===== src/rtl/vga_cell_mem_arbiter.sv =====
`default_nettype none
// ==========================================================================
// vga_cell_mem_arbiter: display fetch / game engine arbiter for the playfield RAM.
// Optional macro VBLANK_ONLY_WR_EN limits engine writes to vertical blanking. Rev 1.0
// ==========================================================================
module vga_cell_mem_arbiter #(
  parameter int H_ACT_START = 144,
  parameter int H_ACT_END   = 784,
  parameter int V_ACT_START = 34,
  parameter int V_ACT_END   = 514,
  parameter int CELL_SHIFT  = 4,
  parameter int GRID_COLS   = 40,
  parameter int ADDR_W      = 11,
  parameter int DATA_W      = 4,
  parameter int FETCH_LEAD  = 3
) (
  input  logic              clk_i,
  input  logic              reset_i,
  input  logic [9:0]        h_cnt_i,
  input  logic [9:0]        v_cnt_i,
  output logic [ADDR_W-1:0] ram_addr_o,
  output logic              ram_we_o,
  output logic [DATA_W-1:0] ram_wdata_o,
  input  logic [DATA_W-1:0] ram_rdata_i,
  input  logic              cpu_req_i,
  input  logic              cpu_we_i,
  input  logic [ADDR_W-1:0] cpu_addr_i,
  input  logic [DATA_W-1:0] cpu_wdata_i,
  output logic              cpu_gnt_o,
  output logic [DATA_W-1:0] cpu_rdata_o,
  output logic              cpu_rvalid_o,
  output logic [DATA_W-1:0] cell_color_o,
  output logic              cell_valid_o
);

  localparam logic [9:0] SLOT_H_LO = 10'(H_ACT_START - FETCH_LEAD);
  localparam logic [9:0] SLOT_H_HI = 10'(H_ACT_END - FETCH_LEAD);
  localparam logic [9:0] ACT_H_LO  = 10'(H_ACT_START);
  localparam logic [9:0] ACT_H_HI  = 10'(H_ACT_END);
  localparam logic [9:0] ACT_V_LO  = 10'(V_ACT_START);
  localparam logic [9:0] ACT_V_HI  = 10'(V_ACT_END);

  typedef enum logic [1:0] {
    IDLE = 2'd0,
    DISP = 2'd1,
    CPU  = 2'd2
  } state_t;

  state_t              state_q, state_d;
  logic [ADDR_W-1:0]   ram_addr_q, ram_addr_d;
  logic                ram_we_q, ram_we_d;
  logic [DATA_W-1:0]   ram_wdata_q, ram_wdata_d;
  logic                disp_rd_q;
  logic                cpu_rd_q;
  logic [DATA_W-1:0]   cpu_rdata_q;
  logic                cpu_rvalid_q;
  logic [DATA_W-1:0]   cell_color_q;

  logic [10:0]         h_off, v_off, row, col;
  logic [ADDR_W-1:0]   disp_addr;
  logic                v_act, h_win, slot, cpu_ok;

  // h_off is the pixel offset of the cell boundary FETCH_LEAD clocks ahead
  assign h_off = {1'b0, h_cnt_i} + 11'(FETCH_LEAD) - 11'(H_ACT_START);
  assign v_off = {1'b0, v_cnt_i} - 11'(V_ACT_START);
  assign row   = v_off >> CELL_SHIFT;
  assign col   = h_off >> CELL_SHIFT;
  assign disp_addr = ADDR_W'(32'(row) * 32'(GRID_COLS) + 32'(col));

  assign v_act = (v_cnt_i >= ACT_V_LO) && (v_cnt_i < ACT_V_HI);
  assign h_win = (h_cnt_i >= SLOT_H_LO) && (h_cnt_i < SLOT_H_HI);
  assign slot  = v_act && h_win && (h_off[CELL_SHIFT-1:0] == '0);

  assign cell_valid_o = v_act && (h_cnt_i >= ACT_H_LO) && (h_cnt_i < ACT_H_HI);

  always_comb begin
    cpu_ok = cpu_req_i && !cpu_gnt_o;
`ifdef VBLANK_ONLY_WR_EN
    if (cpu_we_i && v_act) cpu_ok = 1'b0;
`else
`endif
  end

  always_comb begin
    state_d     = IDLE;
    ram_addr_d  = ram_addr_q;
    ram_we_d    = 1'b0;
    ram_wdata_d = ram_wdata_q;
    if (slot) begin
      state_d    = DISP;
      ram_addr_d = disp_addr;
    end else if (cpu_ok) begin
      state_d     = CPU;
      ram_addr_d  = cpu_addr_i;
      ram_we_d    = cpu_we_i;
      ram_wdata_d = cpu_wdata_i;
    end
  end

  always_ff @(posedge clk_i or posedge reset_i) begin
    if (reset_i) begin
      state_q      <= IDLE;
      ram_addr_q   <= '0;
      ram_we_q     <= 1'b0;
      ram_wdata_q  <= '0;
      disp_rd_q    <= 1'b0;
      cpu_rd_q     <= 1'b0;
      cpu_rdata_q  <= '0;
      cpu_rvalid_q <= 1'b0;
      cell_color_q <= '0;
    end else begin
      state_q      <= state_d;
      ram_addr_q   <= ram_addr_d;
      ram_we_q     <= ram_we_d;
      ram_wdata_q  <= ram_wdata_d;
      // RAM data returns one cycle after the address cycle
      disp_rd_q    <= (state_q == DISP);
      cpu_rd_q     <= (state_q == CPU) && !ram_we_q;
      cpu_rvalid_q <= cpu_rd_q;
      if (cpu_rd_q)  cpu_rdata_q  <= ram_rdata_i;
      if (disp_rd_q) cell_color_q <= ram_rdata_i;
    end
  end

  assign ram_addr_o   = ram_addr_q;
  assign ram_we_o     = ram_we_q;
  assign ram_wdata_o  = ram_wdata_q;
  assign cpu_gnt_o    = (state_q == CPU);
  assign cpu_rdata_o  = cpu_rdata_q;
  assign cpu_rvalid_o = cpu_rvalid_q;
  assign cell_color_o = cell_color_q;

endmodule
`default_nettype wire


===== config.mk =====
export PLATFORM = asap7
export DESIGN_NAME = vga_cell_mem_arbiter
export DESIGN_NICKNAME = d
export VERILOG_FILES = /design/src/rtl/vga_cell_mem_arbiter.sv
export SDC_FILE = /design/constraint.sdc
export NUM_CORES = 1
export LEC_CHECK = 0
export ABC_AREA = 1
export BUFFER_PORTS_ARGS = -buffer_cell BUFx4_ASAP7_75t_R
export CORE_UTILIZATION = 25
export CORNER = TC
export CTS_BUF_LIST = BUFx16f_ASAP7_75t_R
export DETAILED_ROUTE_END_ITERATION = 10
export GPL_ROUTABILITY_DRIVEN = 1
export SYNTH_ARGS = -nofsm -noshare
export SYNTH_HDL_FRONTEND = slang
export SYNTH_SLANG_ARGS = --single-unit

===== constraint.sdc =====
# times in ps, capacitances in fF
create_clock -name clk_i -period 570 [get_ports clk_i]
set_input_delay 28.5 -clock clk_i [delete_from_list [all_inputs] [get_ports clk_i]]
set_output_delay 28.5 -clock clk_i [all_outputs]
set_load 2 [all_outputs]

==> results of run 1 <==
sequential cells by signal, indices dropped and copies added (netlist names):
signal        cells
cell_color_o      4
cpu_rd_q          1
cpu_rdata_o       4
cpu_rvalid_o      1
disp_rd_q         1
ram_addr_o       11
ram_wdata_o       4
ram_we_o          1
state_q           2
power by group:
group | internal [mW] | switching [mW] | leakage (nW)
Sequential | 0.0604 | 0.00517 | 4.88
Combinational | 0.0459 | 0.0449 | 22.0
Clock | 0.0617 | 0.0273 | 2.71
synth_stat cells, types with 7 or more instances:
master and number:
AOI22x1 7, INVx1 54, NAND2x1 16, NOR2x1 19
OR3x1 7, OA21x2 10, DFFASRHQNx1 29, AOI21x1 7
AND3x1 14, OAI21x1 15, AND2x2 9, AO21x1 11
critical path: stages:
cell	delay, ps
BUFx4	21
NOR2x1	14
AOI21x1	42
NOR2x1	37
INVx1	23
FAx1	30
NAND3x1	31
INVx1	19
FAx1	32
FAx1	72
NAND3x1	42
NAND2x1	16
OAI21x1	13
worst max-delay path by stage:
stage,depth (start not counted),startpoint,slack [ps],end
after CTS,13,v_cnt_i[3],160,ram_addr_o[9]
final,13,v_cnt_i[1],164,ram_addr_o[9]
after global routing,13,v_cnt_i[3],147,ram_addr_o[9]
after global placement,13,v_cnt_i[1],123,ram_addr_o[9]
after detailed placement,13,v_cnt_i[3],117,ram_addr_o[9]
after floorplan,12,v_cnt_i[1],170,ram_addr_o[9]
metrics by stage:
stage	util, %	area [µm²]	hold slack, ps	total power [mW]
after global placement	34.0	40.0	57.1	0.157
final	35.5	41.8	16.7	0.245
after global routing	35.5	41.8	15.0	0.255
after detailed placement	34.0	40.0	57.4	0.158
after floorplan	-	31.2	30.8	0.128
after CTS	35.5	41.8	15.5	0.248
layer usage:
metal | vias up | global-route usage, %
M7 | - | 0
M6 | 0 | 0
M5 | 0 | 1.16
M4 | 32 | 2.27
M3 | 118 | 8.89
M2 | 1170 | 10.4
M1 | 892 | -
area by class of cell:
type,instances,share of cell area [%]
Inverter,57,6.28
Timing Repair Buffer,68,16.6
Tap cell,80,5.58
Multi-Input combinational cell,144,38.0
Tie cell,29,3.03
Sequential cell,29,26.3
Clock inverter,3,0.418
Clock buffer,5,3.84
cell families (layout without fill, tap and decap cells):
family                     after synthesis  in the layout
AOI/OAI and AO/OA                       52             52
xor gates and xnor gates                 9              9
adders and majority gates                5              5
buffers and inverters                   62            133
DFF                                     29             29
other                                    1             29
and+or+nand+nor                         78             78
==> results.json, run 1 <==
{
  "finalSetupViolCount": 0,
  "placed_cells": 407,
  "slew_headroom_pct": 21.5,
  "holdPathEnd": "ram_we_o",
  "fillers": 591,
  "multi_input_area_um2": 15.9,
  "io_buffers": 68,
  "cts_sinks": 29,
  "cts_resized": 0,
  "routedLengthm2_um": 226,
  "grt_max_degree": 30,
  "reg2reg_depth": 5,
  "fin_nets": 382,
  "syn_avg_cell_area_um2": 0.127,
  "r2r_setup_slack_ps": 334,
  "wl_per_cell_um": 1.46,
  "fin_ws_ps": 164,
  "fin_crit_sh_pct": 71.2,
  "cp-start-kind": "primary input",
  "dr_total_vias": 2212,
  "first_global_vias": 2200,
  "die-area_um2": 168,
  "die_h_um": 12.9,
  "grt_pass1_wl_mm": 1.01,
  "synth_seq_area_share_pct": 36.7,
  "fin_crit_ps": 406,
  "power_leakage_nw": 29.6,
  "clk_pin_slew_worst_paths_ps": 9,
  "synth_top_area_share_pct": 36.7,
  "synth.distinct_cells": 30,
  "antenna_left": 0,
  "routed_wl_um": 605,
  "vias_per_cell": 5.33,
  "synth-main-ff-cell": "DFFASRHQNx1",
  "hold_start": "cpu_we_i",
  "finalSetupTns_ps": 0,
  "worstPathArrival_ps": 422,
  "cts_hold_buffers": 0,
  "hold_path_depth": 2,
  "max_freq_mhz": 2460,
  "htree_num_levels": 2,
  "synth-compound-area-share_pct": 19.5,
  "die_w_um": 12.9,
  "antenna_cells": 0,
  "drive_gt1_share_pct": 34.0,
  "synthXorXnorAreaFrac_pct": 4.87,
  "highest_layer": "M5",
  "status": "completed",
  "ys_ff_latch": 29,
  "cts_tree": "done",
  "worstPathRequired_ps": 586,
  "synthAdderAreaFrac_pct": 3.41,
  "post-place-ws_ps": 117,
  "first_pass_iters": 2,
  "hp-class": "primary input to flip-flop",
  "drt-initial-drc-count": 27,
  "dp_hpwl_um": 520,
  "cp_max_fo": 8,
  "mostFrequentLayoutCells": "68 x BUFx4, 54 x INVx1, 29 x DFFASRHQNx1, 29 x TIEHIx1, 19 x NOR2x1",
  "finalHoldViolations": 0,
  "crit_path_end_kind": "flip-flop",
  "ios": 70,
  "start_util_pct": 25.4,
  "p_per_area_mw_per_mm2": 5870,
  "yosys.area.top_type": "DFFASRHQNx1",
  "synth-simple-area-share_pct": 25.2,
  "final_common_cell": "BUFx4",
  "maxCapViolations": 0,
  "rows": 40,
  "clock_path_buffers": 2,
  "coreArea_um2": 118,
  "syn_inst": 236,
  "dr_wl_m3_um": 283,
  "yosys_warnings": 1,
  "regArea_um2": 11.0,
  "synthArstFlopShare_pct": 100,
  "clkLatencyLatePin_ps": 39,
  "synth_area_leaders": "DFFASRHQNx1 37%, INVx1 7.9%, OAI21x1 5.8%",
  "cts_buffers": 5,
  "fin_cells": 415,
  "worstReg2RegEnd": "ram_wdata_o[1]",
  "critical_path_class": "primary input to flip-flop",
  "tightest_slew_ps": 251,
  "place.gp.congestion": 0.499,
  "grtUsageTotal_pct": 4.62,
  "wl_m4_um": 72,
  "cts-root-buf": "BUFx16f",
  "irDropWorstVdd_mv": 3.20,
  "r2r_start": "state_q[0]",
  "rsz0062_at_grt": "false",
  "synth_comb_area_leader": "simple AND/OR/NAND/NOR gates",
  "cts_setup_buffers": 0,
  "slew_viol_final": 0,
  "area_delta_synth_final_pct": 39.6,
  "syn_area_um2": 30.0,
  "drc": 0,
  "gr-total-overflow": 0,
  "worst_clock_skew_ps": 1.77
}
(Power assumes the default switching activity.)
==> run 2: changes to the inputs <==
Clock period 570 ps to 400 ps, I/O delays scaled along.
==> results.json, run 2 (synthesis gave the netlist of run 1 again) <==
{
  "status": "completed",
  "worst_path_dominant_cell_family": "adder cells",
  "fin_cells": 421,
  "hold_start": "cpu_we_i",
  "placed_cells": 414,
  "irDropWorstVdd_mv": 4.15,
  "coreArea_um2": 118,
  "first_pass_iters": 3,
  "finalHoldViolations": 0,
  "crit_path_end_kind": "flip-flop",
  "drive_gt1_share_pct": 34.9,
  "rows": 40,
  "fin_crit_ps": 367,
  "p_per_area_mw_per_mm2": 8240,
  "fin_crit_sh_pct": 91.7,
  "holdPathEnd": "ram_we_o",
  "grt.busiest_layer": "M2",
  "place.gp.congestion": 0.497,
  "regArea_um2": 11.0,
  "clkLatencyLatePin_ps": 39,
  "reg2reg_depth": 5,
  "grtUsageTotal_pct": 4.83,
  "utilization_pct": 36.0,
  "wl_per_cell_um": 1.48,
  "r2r_start": "state_q[0]",
  "use_m4_pct": 2.37,
  "multi_input_area_um2": 15.9,
  "clock_path_buffers": 2,
  "ios": 70,
  "cts_resized": 0,
  "max_freq_mhz": 2730,
  "rsz0062_at_grt": "false",
  "worstPathArrival_ps": 384,
  "slowest_delay_ps": 72,
  "critical_path_class": "primary input to flip-flop",
  "finalSetupViolCount": 0,
  "cpMostUsedCell": "FAx1",
  "cts_setup_buffers": 0,
  "grt_use_m2_pct": 10.5,
  "vias_per_cell": 5.35,
  "clk_pin_slew_worst_paths_ps": 9,
  "htree_num_levels": 2,
  "slew_headroom_pct": 23.0,
  "power_leakage_nw": 30.5,
  "routed_wl_um": 622,
  "dp_hpwl_um": 534,
  "dr_total_vias": 2251,
  "die_w_um": 12.9,
  "tightest_slew_ps": 246,
  "worstPathRequired_ps": 417,
  "hold_path_depth": 2,
  "worst_clock_skew_ps": 1.54,
  "grt.m3_usage_pct": 9.50,
  "gr-total-overflow": 0,
  "antenna_cells": 0,
  "path_cells": "BUFx4 -> NOR2x1 -> AOI21x1 -> XOR2x2 -> NAND2x1 -> FAx1 -> NAND3x1 -> INVx1 -> FAx1 -> FAx1 -> NAND3x1 -> NAND2x1 -> OAI21x1",
  "largest_reg_flops": 11,
  "drt-initial-drc-count": 38,
  "antenna_left": 0,
  "mostFrequentLayoutCells": "68 x BUFx4, 55 x INVx1, 29 x DFFASRHQNx1, 29 x TIEHIx1, 19 x NOR2x1",
  "critPathBufInv": 2,
  "first_global_vias": 2293,
  "worstReg2RegEnd": "ram_wdata_o[0]",
  "die_h_um": 12.9,
  "fin_nets": 389,
  "start_util_pct": 25.4,
  "cts_sinks": 29,
  "grt_pass1_wl_mm": 1.05,
  "slew_viol_final": 0,
  "cts_hold_buffers": 0,
  "die-area_um2": 168,
  "io_buffers": 68,
  "area_delta_synth_final_pct": 41.4,
  "r2r_setup_slack_ps": 162,
  "cp-start-kind": "primary input",
  "grt_max_degree": 30,
  "crit_slowest_cell": "FAx1",
  "hp-class": "primary input to flip-flop",
  "cts-root-buf": "BUFx16f",
  "drc": 0,
  "cts_buffers": 5,
  "cp_max_fo": 5,
  "final_common_cell": "BUFx4",
  "fillers": 563,
  "cts_tree": "done",
  "maxCapViolations": 0
}
[run 2: layout make-up]
| type | instances | area share [%] |
|---|---|---|
| multi-input cells | 144 | 37.5 |
| repair buffers | 75 | 17.8 |
| tie cells | 29 | 2.99 |
| inverters | 57 | 6.20 |
| clock inverters | 2 | 0.241 |
| flip-flops and latches | 29 | 26.0 |
| well taps | 80 | 5.51 |
| clock buffers | 5 | 3.79 |
[run 2: worst max-delay path by stage]
stage	startpoint	endpoint	cells past startpoint
2_1_floorplan	v_cnt_i[1]	ram_addr_o[9]	12
3_3_place_gp	v_cnt_i[1]	ram_addr_o[9]	13
3_5_place_dp	v_cnt_i[1]	ram_addr_o[9]	13
4_1_cts	v_cnt_i[1]	ram_addr_o[9]	13
5_1_grt	v_cnt_i[1]	ram_addr_o[10]	13
6_report	v_cnt_i[1]	ram_addr_o[9]	13
[run 2: worst reg2reg max path, stage by stage (launching register included)]
cell         delay [ps]
DFFASRHQNx1          63
INVx1                17
OA21x2               43
AND2x2               50
INVx2                22
AO21x1               24
[run 2: report_power, final]
| part | switching (mW) | internal (mW) | total (mW) |
|---|---|---|---|
| logic | 0.0648 | 0.0670 | 0.132 |
| registers | 0.00729 | 0.0861 | 0.0934 |
| clock network | 0.0369 | 0.0870 | 0.124 |
| total | 0.109 | 0.240 | 0.349 |
[run 2: per-layer routing]
layer	wire [µm]	up-vias
M1	-	904
M2	241	1209
M3	292	108
M4	65	30
M5	23	0
M6	0	0
M7	0	-
[run 2: stage by stage]
step                      hold WS [ps]  setup TNS (ps)  area, µm²  total power [mW]  worst slack, ps
after floorplan                   22.3               0       31.2             0.182             8.10
after global placement            48.7           -8.85       40.6             0.226            -5.58
after detailed placement          48.8           -24.7       40.6             0.228            -14.0
after CTS                         6.92               0       42.4             0.352             30.9
after global routing              6.98               0       42.4             0.363             10.3
final                             7.75               0       42.4             0.349             33.3
==> run 3: changes to the inputs <==
Settings changed: ABC_AREA 1 to default, RECOVER_POWER from default to 50.
==> results.json, run 3 <==
{
  "cts-root-buf": "BUFx16f",
  "drive_gt1_share_pct": 46.4,
  "drc": 0,
  "die_w_um": 13.1,
  "area_delta_synth_final_pct": 40.7,
  "final_common_cell": "BUFx4",
  "dp_hpwl_um": 544,
  "fin_cells": 425,
  "cpMostUsedCell": "FAx1",
  "io_buffers": 68,
  "cp-start-kind": "primary input",
  "finalSetupTns_ps": 0,
  "worstPathRequired_ps": 432,
  "htree_num_levels": 2,
  "critical_path_class": "primary input to flip-flop",
  "synth_seq_area_share_pct": 35.5,
  "cts_setup_buffers": 0,
  "fin_ws_ps": 36.9,
  "worstPathArrival_ps": 395,
  "antenna_left": 0,
  "die_h_um": 13.1,
  "cts_buffers": 5,
  "dr_total_vias": 2341,
  "crit_slowest_cell": "FAx1",
  "finalSetupViolCount": 0,
  "vias_per_cell": 5.51,
  "clock_path_buffers": 2,
  "max_freq_mhz": 2750,
  "drt-initial-drc-count": 38,
  "cp_max_fo": 5,
  "finalHoldViolations": 0,
  "maxCapViolations": 0,
  "syn_area_um2": 31.0,
  "ys_top_cells_by_count": "44 x INVx1, 29 x DFFASRHQNx1, 17 x NAND2x1",
  "place.gp.congestion": 0.518,
  "ios": 70,
  "wl_per_cell_um": 1.52,
  "start_util_pct": 25.9,
  "first_pass_iters": 2,
  "cts_hold_buffers": 0,
  "die-area_um2": 173,
  "rsz0062_at_grt": "false",
  "gr-total-overflow": 0,
  "p_per_area_mw_per_mm2": 8220,
  "cts_resized": 0,
  "coreArea_um2": 120,
  "crit_path_end_kind": "flip-flop",
  "synth_area_leaders": "DFFASRHQNx1 35%, INVx1 6.2%, OA21x2 5.3%",
  "hp-class": "primary input to flip-flop",
  "antenna_cells": 0,
  "synth_top_area_share_pct": 35.5,
  "grtUsageTotal_pct": 4.71,
  "fin_nets": 392,
  "worst_hold_slack_ps": 6.03,
  "path_cells": "BUFx4 -> OR4x2 -> BUFx3 -> AND3x1 -> AOI21x1 -> XNOR2x2 -> AND2x2 -> FAx1 -> FAx1 -> INVx1 -> OR4x1 -> OA211x2",
  "ys_ff_latch": 29,
  "post-place-ws_ps": -4.10,
  "status": "completed",
  "grt_pass1_wl_mm": 1.09,
  "tightest_slew_ps": 251,
  "yosys.area.top_type": "DFFASRHQNx1",
  "cts_tree": "done",
  "synth-main-ff-cell": "DFFASRHQNx1",
  "rows": 40,
  "routed_wl_um": 646,
  "mostFrequentLayoutCells": "68 x BUFx4, 44 x INVx1, 29 x DFFASRHQNx1, 29 x TIEHIx1, 17 x NAND2x1",
  "cts_sinks": 29,
  "placed_cells": 417,
  "yosys_warnings": 1,
  "fin_crit_sh_pct": 90.8,
  "synthArstFlopShare_pct": 100,
  "syn_avg_cell_area_um2": 0.130,
  "clkLatencyLatePin_ps": 39,
  "first_global_vias": 2326,
  "fin_crit_ps": 363,
  "synth.distinct_cells": 33,
  "grt_max_degree": 30,
  "fillers": 600,
  "worst_clock_skew_ps": 1.94,
  "irDropWorstVdd_mv": 5.48,
  "slew_headroom_pct": 21.7,
  "synth_most_common_cell": "INVx1",
  "syn_inst": 239,
  "power_leakage_nw": 32.0,
  "clk_pin_slew_worst_paths_ps": 9,
  "slew_viol_final": 0,
  "largest_reg_flops": 11,
  "slowest_delay_ps": 58
}
[run 3: changes by cell type after synthesis, moves of 7 or more]
cell     before  now
OAI21x1      15    3
AOI22x1       7    0
XNOR2x2       3   10
OA211x2       0   13
NOR2x1       19   10
INVx1        54   44
[run 3: critical path: cells and delay by family]
kind	cells	cell delay, ps
AOI/OAI and AO/OA	2	52
buffers and inverters	3	71
xor gates and xnor gates	1	37
and+or+nand+nor	4	126
adders and majority gates	2	88
[run 3: stage by stage]
stage	total power [mW]	utilization, %	instance area [µm²]
after floorplan	0.184	-	32.2
after global placement	0.231	35.0	41.8
after detailed placement	0.232	35.0	41.8
after CTS	0.361	36.5	43.6
after global routing	0.371	36.5	43.6
final	0.358	36.5	43.6
[run 3: area by class of cell]
cell class	instances	area, µm²	share of cell area (%)
clock buffers	5	1.60	3.68
flip-flops and latches	29	11.0	25.2
well taps	80	2.33	5.35
tie cells	29	1.27	2.91
inverters	45	1.98	4.55
repair buffers	82	8.28	19.0
multi-input cells	152	16.9	38.8
clock inverters	3	0.204	0.468
[run 3: logic make-up (layout without fill, tap and decap cells)]
group / count (synthesis) / after routing / share of synthesized area (%)
flops: 29 / 29 / 35.5
buf+inv: 57 / 135 / 9.74
other cells: 1 / 29 / 0.141
simple gates: 71 / 71 / 20.9
compound gates: 61 / 61 / 22.7
xor+xnor: 15 / 15 / 7.76
fa+ha+maj: 5 / 5 / 3.29
[run 3: routing by layer]
| layer | routed length [µm] | GRT usage, % | part of all wire, % |
|---|---|---|---|
| M6 | 0 | 0 | 0 |
| M3 | 288 | 8.67 | 45 |
| M5 | 40 | 2.19 | 6.2 |
| M2 | 265 | 10.5 | 41 |
| M7 | 0 | 0 | 0 |
| M4 | 51 | 1.83 | 7.9 |
[run 3: worst paths after layout]
| check | startpoint | slack (ps) | to | depth (start not counted) |
|---|---|---|---|---|
| setup reg to reg | state_q[0] | 134 | ram_addr_o[10] | 6 |
| min in group asynchronous | reset_i | 50 | ram_wdata_o[3] | 2 |
| max in group asynchronous | reset_i | 305 | ram_addr_o[6] | 2 |
| hold reg to reg | state_q[0] | 64 | cpu_rd_q | 1 |
| hold / removal | cpu_we_i | 6 | ram_we_o | 2 |
| setup / recovery | v_cnt_i[4] | 37 | ram_addr_o[9] | 12 |
[run 3: where the power goes]
group          leakage, nW  total (mW)  internal, mW  switching [mW]
Clock                 2.76       0.129        0.0886          0.0401
Sequential            4.96      0.0946        0.0872         0.00735
Combinational         24.2       0.135        0.0763          0.0588
Total                 32.0       0.358         0.252           0.106
